<file path="src/rtl/riscv_ctrl_pkg.sv">
//------------------------------------------------------------------------------
// Module : riscv_ctrl_pkg
// Brief  : Shared opcode constants and controller state encoding for the
//          5-stage pipeline sequencing logic.
// Rev    : 1.0
//------------------------------------------------------------------------------
`default_nettype none

package riscv_ctrl_pkg;

    localparam logic [6:0] R_TYPE = 7'b0110011;
    localparam logic [6:0] LW     = 7'b0000011;
    localparam logic [6:0] SW     = 7'b0100011;
    localparam logic [6:0] BEQ    = 7'b1100011;
    localparam logic [6:0] ADDI   = 7'b0010011;
    localparam logic [6:0] NOP    = 7'b0000000;

    typedef enum logic [1:0] {
        RUN      = 2'b00,
        MEM_WAIT = 2'b01,
        ERROR    = 2'b10
    } state_t;

endpackage

`default_nettype wire

</file>
<file path="src/rtl/load_use_detect.sv">
//------------------------------------------------------------------------------
// Module : load_use_detect
// Brief  : Combinational load-use hazard flag: decodes which sources the ID
//          instruction reads and compares them against the loading ID/EX rd.
// Rev    : 1.0
//------------------------------------------------------------------------------
`default_nettype none

module load_use_detect
    import riscv_ctrl_pkg::*;
(
    input  logic [6:0] id_opcode,
    input  logic [4:0] id_rs1,
    input  logic [4:0] id_rs2,
    input  logic       ex_mem_read,
    input  logic [4:0] ex_rd,
    output logic       hazard
);

    logic w_use_rs1;
    logic w_use_rs2;

    always_comb begin
        w_use_rs1 = 1'b0;
        w_use_rs2 = 1'b0;
        case (id_opcode)
            R_TYPE, SW, BEQ: begin
                w_use_rs1 = 1'b1;
                w_use_rs2 = 1'b1;
            end
            LW, ADDI: begin
                w_use_rs1 = 1'b1;
            end
            default: begin
                w_use_rs1 = 1'b0;
                w_use_rs2 = 1'b0;
            end
        endcase
    end

    // x0 is hard-wired to zero, so a load into it can never create a dependency
    assign hazard = ex_mem_read && (ex_rd != 5'd0) &&
                    ((w_use_rs1 && (id_rs1 == ex_rd)) ||
                     (w_use_rs2 && (id_rs2 == ex_rd)));

endmodule

`default_nettype wire

</file>
<file path="src/rtl/pipe_hazard_ctrl.sv">
//------------------------------------------------------------------------------
// Module : pipe_hazard_ctrl
// Brief  : Pipeline sequencing controller: stage enables/flushes, PC source,
//          data-memory handshake with timeout watchdog. Optional perf counters
//          enabled by defining PIPE_PERF_CNT_EN.
// Rev    : 1.0
//------------------------------------------------------------------------------
`default_nettype none

module pipe_hazard_ctrl
    import riscv_ctrl_pkg::*;
#(
    parameter int MEM_TIMEOUT = 15,
    parameter int CNT_W       = 32
) (
    input  logic             clk,
    input  logic             reset,
    input  logic [6:0]       id_opcode,
    input  logic [4:0]       id_rs1,
    input  logic [4:0]       id_rs2,
    input  logic             ex_mem_read,
    input  logic [4:0]       ex_rd,
    input  logic             mem_branch_taken,
    input  logic             mem_mem_read,
    input  logic             mem_mem_write,
    input  logic             dmem_ready,
    output logic             dmem_req,
    output logic             pc_en,
    output logic             if_id_en,
    output logic             id_ex_en,
    output logic             ex_mem_en,
    output logic             mem_wb_en,
    output logic             if_id_flush,
    output logic             id_ex_flush,
    output logic             ex_mem_flush,
    output logic             pc_src,
`ifdef PIPE_PERF_CNT_EN
    output logic [CNT_W-1:0] stall_cycles,
    output logic [CNT_W-1:0] flush_events,
`endif
    output logic             err
);

    localparam int WCNT_W = $clog2(MEM_TIMEOUT + 1);

    if ((MEM_TIMEOUT < 1) || (MEM_TIMEOUT > 255) || (CNT_W < 1)) begin : g_param_check
        $error("pipe_hazard_ctrl: illegal MEM_TIMEOUT or CNT_W");
    end

    state_t              r_state;
    state_t              w_state_nxt;
    logic [WCNT_W-1:0]   r_wcnt;
    logic [WCNT_W-1:0]   w_wcnt_nxt;
    logic                w_mem_access;
    logic                w_hazard;
    logic                w_go;
    logic                w_flush_fire;

    assign w_mem_access = mem_mem_read | mem_mem_write;

    load_use_detect u_load_use_detect (
        .id_opcode   (id_opcode),
        .id_rs1      (id_rs1),
        .id_rs2      (id_rs2),
        .ex_mem_read (ex_mem_read),
        .ex_rd       (ex_rd),
        .hazard      (w_hazard)
    );

    always_ff @(posedge clk) begin
        if (reset) begin
            r_state <= RUN;
            r_wcnt  <= '0;
        end else begin
            r_state <= w_state_nxt;
            r_wcnt  <= w_wcnt_nxt;
        end
    end

    always_comb begin
        w_state_nxt  = r_state;
        w_wcnt_nxt   = r_wcnt;
        w_go         = 1'b0;
        dmem_req     = 1'b0;
        pc_en        = 1'b0;
        if_id_en     = 1'b0;
        id_ex_en     = 1'b0;
        ex_mem_en    = 1'b0;
        mem_wb_en    = 1'b0;
        if_id_flush  = 1'b0;
        id_ex_flush  = 1'b0;
        ex_mem_flush = 1'b0;
        pc_src       = 1'b0;

        if (reset) begin
            if_id_flush  = 1'b1;
            id_ex_flush  = 1'b1;
            ex_mem_flush = 1'b1;
        end else begin
            case (r_state)
                RUN: begin
                    dmem_req = w_mem_access;
                    if (w_mem_access && !dmem_ready) begin
                        w_state_nxt = MEM_WAIT;
                        w_wcnt_nxt  = WCNT_W'(1);
                    end else begin
                        w_go = 1'b1;
                    end
                end
                MEM_WAIT: begin
                    dmem_req = 1'b1;
                    if (dmem_ready) begin
                        w_go        = 1'b1;
                        w_state_nxt = RUN;
                        w_wcnt_nxt  = '0;
                    end else if (r_wcnt == WCNT_W'(MEM_TIMEOUT)) begin
                        w_state_nxt = ERROR;
                    end else begin
                        w_wcnt_nxt = r_wcnt + WCNT_W'(1);
                    end
                end
                ERROR: begin
                    w_state_nxt = ERROR;
                end
                default: begin
                    w_state_nxt = ERROR;
                end
            endcase

            // Pipeline advances: branch squash outranks the load-use stall
            if (w_go) begin
                pc_en     = 1'b1;
                if_id_en  = 1'b1;
                id_ex_en  = 1'b1;
                ex_mem_en = 1'b1;
                mem_wb_en = 1'b1;
                if (mem_branch_taken) begin
                    pc_src       = 1'b1;
                    if_id_flush  = 1'b1;
                    id_ex_flush  = 1'b1;
                    ex_mem_flush = 1'b1;
                end else if (w_hazard) begin
                    pc_en       = 1'b0;
                    if_id_en    = 1'b0;
                    id_ex_flush = 1'b1;
                end
            end
        end
    end

    assign w_flush_fire = w_go & mem_branch_taken;
    assign err          = (r_state == ERROR);

`ifdef PIPE_PERF_CNT_EN
    logic [CNT_W-1:0] r_stall_cycles;
    logic [CNT_W-1:0] r_flush_events;

    always_ff @(posedge clk) begin
        if (reset) begin
            r_stall_cycles <= '0;
            r_flush_events <= '0;
        end else begin
            if (!pc_en && (r_stall_cycles != '1)) begin
                r_stall_cycles <= r_stall_cycles + CNT_W'(1);
            end
            if (w_flush_fire && (r_flush_events != '1)) begin
                r_flush_events <= r_flush_events + CNT_W'(1);
            end
        end
    end

    assign stall_cycles = r_stall_cycles;
    assign flush_events = r_flush_events;
`endif

endmodule

`default_nettype wire

</file>
<file path="config.mk">
export PLATFORM = ihp-sg13g2
export DESIGN_NAME = pipe_hazard_ctrl
export DESIGN_NICKNAME = d
export VERILOG_FILES = /design/src/rtl/riscv_ctrl_pkg.sv /design/src/rtl/load_use_detect.sv /design/src/rtl/pipe_hazard_ctrl.sv
export SDC_FILE = /design/constraint.sdc
export NUM_CORES = 1
export LEC_CHECK = 0
export ABC_AREA = 1
export BUFFER_PORTS_ARGS = -buffer_cell sg13g2_buf_2
export CORE_AREA = 18 18 81 84
export CTS_BUF_LIST = sg13g2_buf_2 sg13g2_buf_4 sg13g2_buf_8
export DETAILED_ROUTE_END_ITERATION = 10
export DIE_AREA = 0 0 99 102
export SLEW_MARGIN = 40
export SYNTH_ARGS = -nofsm -noshare
export SYNTH_HDL_FRONTEND = slang
export SYNTH_SLANG_ARGS = --single-unit
</file>
<file path="constraint.sdc">
create_clock -name clk -period 1.36 [get_ports clk]
set_clock_uncertainty 0.2 [all_clocks]
set_input_delay 0.136 -clock clk [delete_from_list [all_inputs] [get_ports clk]]
set_output_delay 0.136 -clock clk [all_outputs]
set_load 0.02 [all_outputs]
</file>
# Word-level counts from Yosys, hierarchy flattened
# Index checks and enable logic that the tools add are counted.
classes:
  add_sub_neg: 1
  n_eq_ne: 13
  mux: 30
  bitwise: 1
  reduce_logical: 14
op_table:
  columns: ["cell", "n"]
  rows:
  - ["2-to-1 mux 1 bit", 20]
  - ["== test 7 x 6 -> 1 bit (second input constant)", 2]
  - ["2-to-1 mux 4 bit", 3]
  - ["== test 5 bit", 2]
  - ["one-hot mux 4 bit (2 select lines)", 1]
  - ["== test 7 x 2 -> 1 bit (second input constant)", 1]
  - ["== test 7 x 5 -> 1 bit (second input constant)", 1]
  - ["== test 7 bit (second input constant)", 1]
  - ["2-to-1 mux 2 bit", 3]
  - ["inequality test 3 bit (second input constant)", 2]
  - ["logical AND 1 bit", 5]
  - ["nonzero test 5 bit", 1]
  - ["OR reduction 5 bit", 1]
  - ["adder 4 x 1 -> 4 bit (second input constant)", 1]
  - ["== test 4 bit (second input constant)", 1]
  - ["one-hot mux 1 bit (2 select lines)", 2]
  - ["one-hot mux 2 bit (2 select lines)", 1]
  - ["AND reduction 3 bit", 1]
  - ["OR reduction 3 bit", 1]
  - ["== test 2 x 1 -> 1 bit (second input constant)", 1]
  - ["== test 2 bit (second input constant)", 1]
  - ["logical NOT 2 bit", 1]
  - ["inequality test 2 bit (second input constant)", 1]
  - ["AND reduction 2 bit", 1]
  - ["4 further kinds", 4]
totals:
  register_bits: 6
  input_bits: 29
  out_inout_bits: 11
  word_cells: 61

# Longest topological paths before layout
# Gate-level depths: netlist of run 1.
logic_depth:
  word_depth: 10
  depth_mapped: 10
  ltp_nobuf: 9

# By module
# Synthesis of run 1 repeated with hierarchy kept, for this count alone.
unflattened:
  cells_unflattened: 92
  hier_area_um2: 1065.1
modules_own_cells:
  columns: ["mod", "instances", "cells_per_inst", "area_each_um2", "seq_area_each_um2"]
  rows:
  - ["pipe_hazard_ctrl", 1, 61, 760.2, 293.9]
  - ["load_use_detect", 1, 31, 304.8, 0.0]

# Least setup slack after synthesis of run 1
# No wires, ideal clock.
synth_timing:
  path_type: "register to output"
  start: "register r_state[0]"
  end: "output port pc_en"
  t_arrival_ns: 1.081
  required_ns: 1.024
  setup_slack_ns: -0.057
  stages_incl_launch_ff: 6
  path_buffers: 1
  cell_sequence: "dfrbpq_1 -> nor3_1 -> o21ai_1 -> nor2_1 -> nor2b_1 -> buf_1"
synth_via:
  elab_chain_len: 5
  elab_cells_between_ends: 6
  cone_classes: "eq/ne (1); mux (4); reduce/logical (1)"
synth_lines:
  columns: ["item", "line", "text"]
  rows:
  - ["start: declaration", "pipe_hazard_ctrl.sv:50", "state_t r_state;"]
  - ["start signal: assignment", "pipe_hazard_ctrl.sv:75", "r_state <= w_state_nxt;"]
  - ["== test 2 x 1 -> 1 bit or logical NOT 2 bit (tied branches)", "pipe_hazard_ctrl.sv:100", "case (r_state)"]
  - ["one-hot mux 1 bit (2 select lines) *", "pipe_hazard_ctrl.sv:100", null]
  - ["2-to-1 mux 1 bit *", "pipe_hazard_ctrl.sv:95", "if (reset) begin"]
  - ["2-to-1 mux 1 bit * (2 in series)", null, null]
  - ["end: declaration", "pipe_hazard_ctrl.sv:28", "output logic pc_en,"]
# Every way passes the cells marked *; elsewhere a longest branch is shown, timed or not. The select of a mux whose other input is x is not followed.

# Final worst setup path of run 1
layout_timing:
  start: "register r_state[0]"
  end: "output port if_id_en"
layout_via:
  elab_chain_len: 5
  elab_cells_between_ends: 6
  cone_classes: "eq/ne (1); mux (4); reduce/logical (1)"
layout_lines:
  columns: ["item", "line", "text"]
  rows:
  - ["== test 2 x 1 -> 1 bit or logical NOT 2 bit (tied branches)", "pipe_hazard_ctrl.sv:100", null]
  - ["one-hot mux 1 bit (2 select lines) *", "pipe_hazard_ctrl.sv:100", null]
  - ["2-to-1 mux 1 bit *", "pipe_hazard_ctrl.sv:95", null]
  - ["2-to-1 mux 1 bit *", "pipe_hazard_ctrl.sv:131", "if (w_go) begin"]
  - ["2-to-1 mux 1 bit *", "pipe_hazard_ctrl.sv:95", null]
  - ["end: declaration", "pipe_hazard_ctrl.sv:29", "output logic if_id_en,"]
# Marks and branches as above.

==> results.md, run 1 <==
* Internal power at between 0.3 and 0.4 mW
* Num CTS Buffers at 3
* Yosys warns at 1
* WP data required at a little over 1000 ps
* Root Driver: buf_2
* Power Density at a little over 300 nW/um^2
* Drt first pass iters at 4
* Clock Latency Late Sink at about 150 ps
* Sw Share at 24.1%
* CP startpoint kind: register
* Post-CTS setup buffers at 0
* Placed cell area at 1450 sq um
* DRC viols at 0
* WL per Instance at roughly 20 um
* Synth area leader: dfrbpq_1
* DIE AREA at slightly above 10,000 sq um
* Crit end category: output port
* Die X at 99 um
* Core box area at ~4000 sq um
* Worst IR drop on VDD at 1.88 mV
* Unrepaired setup endpoints after global routing: no
* CTS Hold Buffers Added at 0
* Worst Tran Pin Value at 178 ps
* Hold slack at approximately 57 ps
* Design Area, Final at roughly 1500 sq um
* Seq pwr share at around 55%
* Critical path class: register to output port
* Clock slew seen by the registers of the worst setup and hold paths at roughly 40 ps
* Pleak at roughly 160 nW
* Final Max Tran Viols at 0
* Clock share of power at a little under a fifth
* Finished Layout Cells at around 130
* CTS Buffer Depth at 2
* Total GRT Usage at around 3.8%
* Combinational power share at a little over a quarter
* Vias per Instance at around 5.0
* Ports at 40
* Worst-path maximum fanout at 4
* Finish-stage setup viols at 0
* Inst Count DP at approximately 130
* Setup TNS at 0 ps
* Starting DRT DRC Count at 14
* Metal3 GRT Util at under 10%
* N_taps at 0
* Slew HR at between 90 and 100%
* Synth Area per Inst at between 10 and 15 sq um
* Yosys reg bits at 6
* MaxCap Viol Count at 0
* Synth-to-Final Area Change at 39.6%
* Most frequent cells in the layout: 42 x buf_2, 14 x nand2_1, 11 x nor2_1
* Global-route wire length before repair at approximately 4200 um
* Metal2 usage at 9.36%
* IO Port Bufs at 39
* F_max at a little over 0.8 GHz
* Final Critical Period at 1240 ps
* Die Span Y at 102 um
* Detail Placement HPWL at between 2000 and 2500 um
* Inserted Diodes at 0
* TritonCTS clock tree: done
* P_sw at 0.110 mW
* CP arrival at around 910 ps
* H-tree Lvls at 1
* Nets at 165
* Most common cell after layout, fill and taps aside: buf_2
* Seq/Total Area, Yosys at between 20% and 30%
* Metal4 GRT Util at 0%
* Final RePlAce weighted congestion at approximately 0.46
* Final Cycle Share at 91.3%
* Vias at around 670
* Fin util at between 30% and 40%
* Top cells by area, synth: dfrbpq_1 28%, nand2_1 9.5%, xnor2_1 9.5%, nor2_1 7.5%, nor3_1 6.8%
* Total global routing overflow at 0
* Antenna violations before repair at 0
* Starting Density at between 20% and 30%
* Number of cells produced by synthesis at between 80 and 90
* Hold crit path type: primary input to register
* Vias in the first global route at about 670
* Synth cell types at 18
* Syn Std Cell Area at ~1100 sq um
* Status: completed
* Post-DRT Antenna Nets at 0
* Num Clock Sinks at 6
* Pins over their fanout limit at 0
* Fin. Hold Viols at 0
* Largest net degree at the start of global routing at 8
* Top cell type's share of synthesized area at about 28%
* Final WL at around 2700 um
* # rows at 17
* GRT busiest layer: Metal2
* Share of post-route cells with drive strength above 1 at a little over two fifths
==> metal layers <==
layer,share of wire (%),wire length [um],vias up
Metal1,-,-,371
Metal3,46,1240,4
Metal2,54,1460,291
Metal4,0.41,11,0
Metal5,0,0,-
==> final cells by class <==
type / count / area, sq um
Inverter: 6 / 38.1
Sequential cell: 6 / 298
Multi-Input combinational cell: 71 / 709
Timing Repair Buffer: 42 / 376
Fill cell: 275 / 2520
Tie cell: 6 / 43.5
Clock buffer: 3 / 27.2
==> registers in the layout (all words and copies together), names as in the netlist <==
signal,count
r_wcnt,4
r_state,2
==> power by group through the flow <==
stage / Sequential (mW) / Clock (mW) / Combinational, mW
6_report: 0.251 / 0.0858 / 0.122
5_1_grt: 0.251 / 0.0973 / 0.135
4_1_cts: 0.250 / 0.0857 / 0.121
3_5_place_dp: 0.252 / 0 / 0.120
3_3_place_gp: 0.252 / 0 / 0.118
2_1_floorplan: 0.252 / 0 / 0.0665
==> cells in the mapped netlist, drive strengths merged <==
library cell and instances:
nor2 11, o21ai 3, a21oi 7, nor3 9, xnor2 7, inv 6, nand4 1, nor2b 6
xor2 4, buf 5, nand2 19, dfrbpq 6, nand3 4, tiehi 1
==> kinds of logic (layout without fill, tap and decap cells) <==
family,Yosys count,count (layout),share of synthesized area [%]
buffers and inverters,11,51,6.96
xor gates and xnor gates,11,11,14.9
other,1,6,0.679
and+or+nand+nor,50,50,39.9
DFF,6,6,27.5
AOI/OAI and AO/OA,10,10,10.0
==> what timing repair did <==
action	4_1_cts	5_1_grt
hold endpoints to repair	0	0
gates resized for setup	0	4
endpoints found under the setup margin	0	8
==> critical path, stage by stage, from the launching register on <==
cell	delay, ps
dfrbpq_2	210
nor3_2	110
o21ai_1	120
nor2_1	90
nor2b_2	130
buf_2	110
==> metrics by stage <==
stage          worst slack, ps  power [mW]
2_1_floorplan             6.43       0.318
5_1_grt                   14.9       0.483
4_1_cts                   43.9       0.456
6_report                   118       0.458
3_3_place_gp               187       0.370
3_5_place_dp               178       0.373
==> worst paths after layout <==
path / start / slack [ps] / end / cells after the start
hold reg to reg: r_wcnt[3] / 100 / r_wcnt[3] / 2
hold / removal: dmem_ready / 60 / r_state[0] / 4
setup / recovery: r_state[0] / 120 / if_id_en / 5
setup reg to reg: r_wcnt[0] / 220 / r_wcnt[2] / 6
Note: power is estimated with default switching activity, not from simulation.
==> run 2, diff against run 1 <==
==> constraint.sdc (replaced) <==
create_clock -name clk -period 1.36 [get_ports clk]
set_clock_uncertainty 0.2 [all_clocks]
set_input_delay 0.068 -clock clk [delete_from_list [all_inputs] [get_ports clk]]
set_output_delay 0.068 -clock clk [all_outputs]
set_load 0.02 [all_outputs]
==> run 2 against run 1 <==
Count of clock-buffer cells in the layout unchanged. Die area unchanged. Largest cell class unchanged. Via count fell by 1.1%. Clock power is 3.6% lower. Cell area down 0.12%. Critical path type is now primary input to output port. Sequential power about the same. Combinational power hardly changed. Utilization hardly changed. Worst hold slack worse by 19 ps. First-iteration DRC count grew 79%. Flip-flop and latch count stayed put. Critical endpoint is now id_ex_flush.
==> results.md, run 2 (synthesized netlist as in run 1, its figures left out) <==
* Most frequent cells in the layout: 42 x buf_2, 14 x nand2_1, 10 x nor2_1
* Pleak at roughly 160 nW
* Clock Latency Late Sink at roughly 140 ps
* Nets at ~160
* MaxCap Viol Count at 0
* Post-DRT Antenna Nets at 0
* Hold crit path type: primary input to register
* Slew HR at between 90 and 100%
* Crit end category: output port
* Power Density at 305 nW/um^2
* Worst Tran Pin Value at approximately 190 ps
* Starting Density at roughly a quarter
* Inserted Diodes at 0
* H-tree Lvls at 1
* Finish-stage setup viols at 0
* Worst IR drop on VDD at approximately 1.9 mV
* Drt first pass iters at 4
* DRC viols at 0
* Vias at 659
* Root Driver: buf_2
* Setup TNS at 0 ps
* Vias in the first global route at just under 700
* Fin. Hold Viols at 0
* Final Max Tran Viols at 0
* Post-CTS setup buffers at 0
* Metal2 WL at 1630 um
* Inst Count DP at 129
* Status: completed
* TritonCTS clock tree: done
* Starting DRT DRC Count at 25
* Die Span Y at 102 um
* Antenna violations before repair at 0
* Num CTS Buffers at 3
* Max FFs per register at 4
* CP startpoint kind: primary input
* Final Cycle Share at about 95%
* Pins over their fanout limit at 0
* CP arrival at 1030 ps
* Final Critical Period at ~1300 ps
* Core box area at about 4000 sq um
* WL per Instance at between 20 and 25 um
* IO Port Bufs at 39
* Placed cell area at about 1400 sq um
* # rows at 17
* Max layer used: Metal4
* Design Area, Final at approximately 1500 sq um
* Vias per Instance at slightly below 5
* DIE AREA at 10,100 sq um
* Num Clock Sinks at 6
* Ports at 40
* Total global routing overflow at 0
* Die X at just under 100 um
* Largest register by flop count: r_wcnt
* F_max at slightly below 0.8 GHz
* Largest net degree at the start of global routing at 9
* Critical path class: primary input to output port
* Final RePlAce weighted congestion at approximately 0.44
* N_taps at 0
* Metal4 Routed Length at 21 um
* WP data required at between 1000 and 1500 ps
* Worst-path maximum fanout at 4
* Detail Placement HPWL at about 2400 um
* Most common cell after layout, fill and taps aside: buf_2
* Global-route wire length before repair at 4210 um
* Synth-to-Final Area Change at 39.4%
* Top flop regs: r_wcnt (4), r_state (2)
* Final WL at 2710 um
* DR WL Metal3 at between 1000 and 1500 um
* Clock slew seen by the registers of the worst setup and hold paths at ~40 ps
* CTS Buffer Depth at 2
* Share of post-route cells with drive strength above 1 at a little over 40%
* Finished Layout Cells at between 100 and 150
* Total GRT Usage at around 3.8%
run 2: final cells by class:
type                            count  area, sq um
Multi-Input combinational cell     71          709
Sequential cell                     6          294
Tie cell                            6         43.5
Fill cell                         289         2520
Clock buffer                        3         27.2
Inverter                            6         38.1
Timing Repair Buffer               41          377
run 2: timing repair:
item | 4_1_cts | 5_1_grt
hold endpoints to repair | 1 | 0
setup endpoints to repair | 0 | 2
hold buffers | 1 | 0
gates resized for setup | 0 | 3
run 2: through the flow:
stage | setup slack, ps | hold slack (ps) | utilization (%) | power [mW]
6_report | 63.6 | 37.5 | 37.1 | 0.454
3_5_place_dp | 198 | 108 | 35.7 | 0.370
2_1_floorplan | 10.9 | 20.7 | - | 0.317
3_3_place_gp | 226 | 98.8 | 35.7 | 0.368
5_1_grt | -5.44 | 54.7 | 37.1 | 0.479
4_1_cts | 24.2 | 31.6 | 36.7 | 0.456
run 2: critical path: stages:
cell and delay, ps:
dlygate4sd3_1 360, buf_2 100, o21ai_1 170, inv_1 100, a21oi_2 80, nand2_1 60, buf_2 100
run 2: per-layer routing:
layer | vias to the layer above | track usage (%)
Metal1 | 371 | -
Metal2 | 286 | 10.0
Metal3 | 2 | 5.46
Metal4 | 0 | 0
Metal5 | - | 0
run 2: path summary, 6_finish.rpt:
check                                    from          end  slack (ps)  cells after the start
worst min-delay path            mem_mem_write   r_state[0]          40                      5
worst min register to register      r_wcnt[3]    r_wcnt[3]         120                      2
worst max-delay path               dmem_ready  id_ex_flush          60                      7
worst max register to register      r_wcnt[0]    r_wcnt[1]         200                      6
run 2: where the power goes:
group	total, mW	internal [mW]	switching (mW)
Combinational	0.122	0.0588	0.0630
Sequential	0.250	0.245	0.00500
Clock	0.0827	0.0433	0.0393
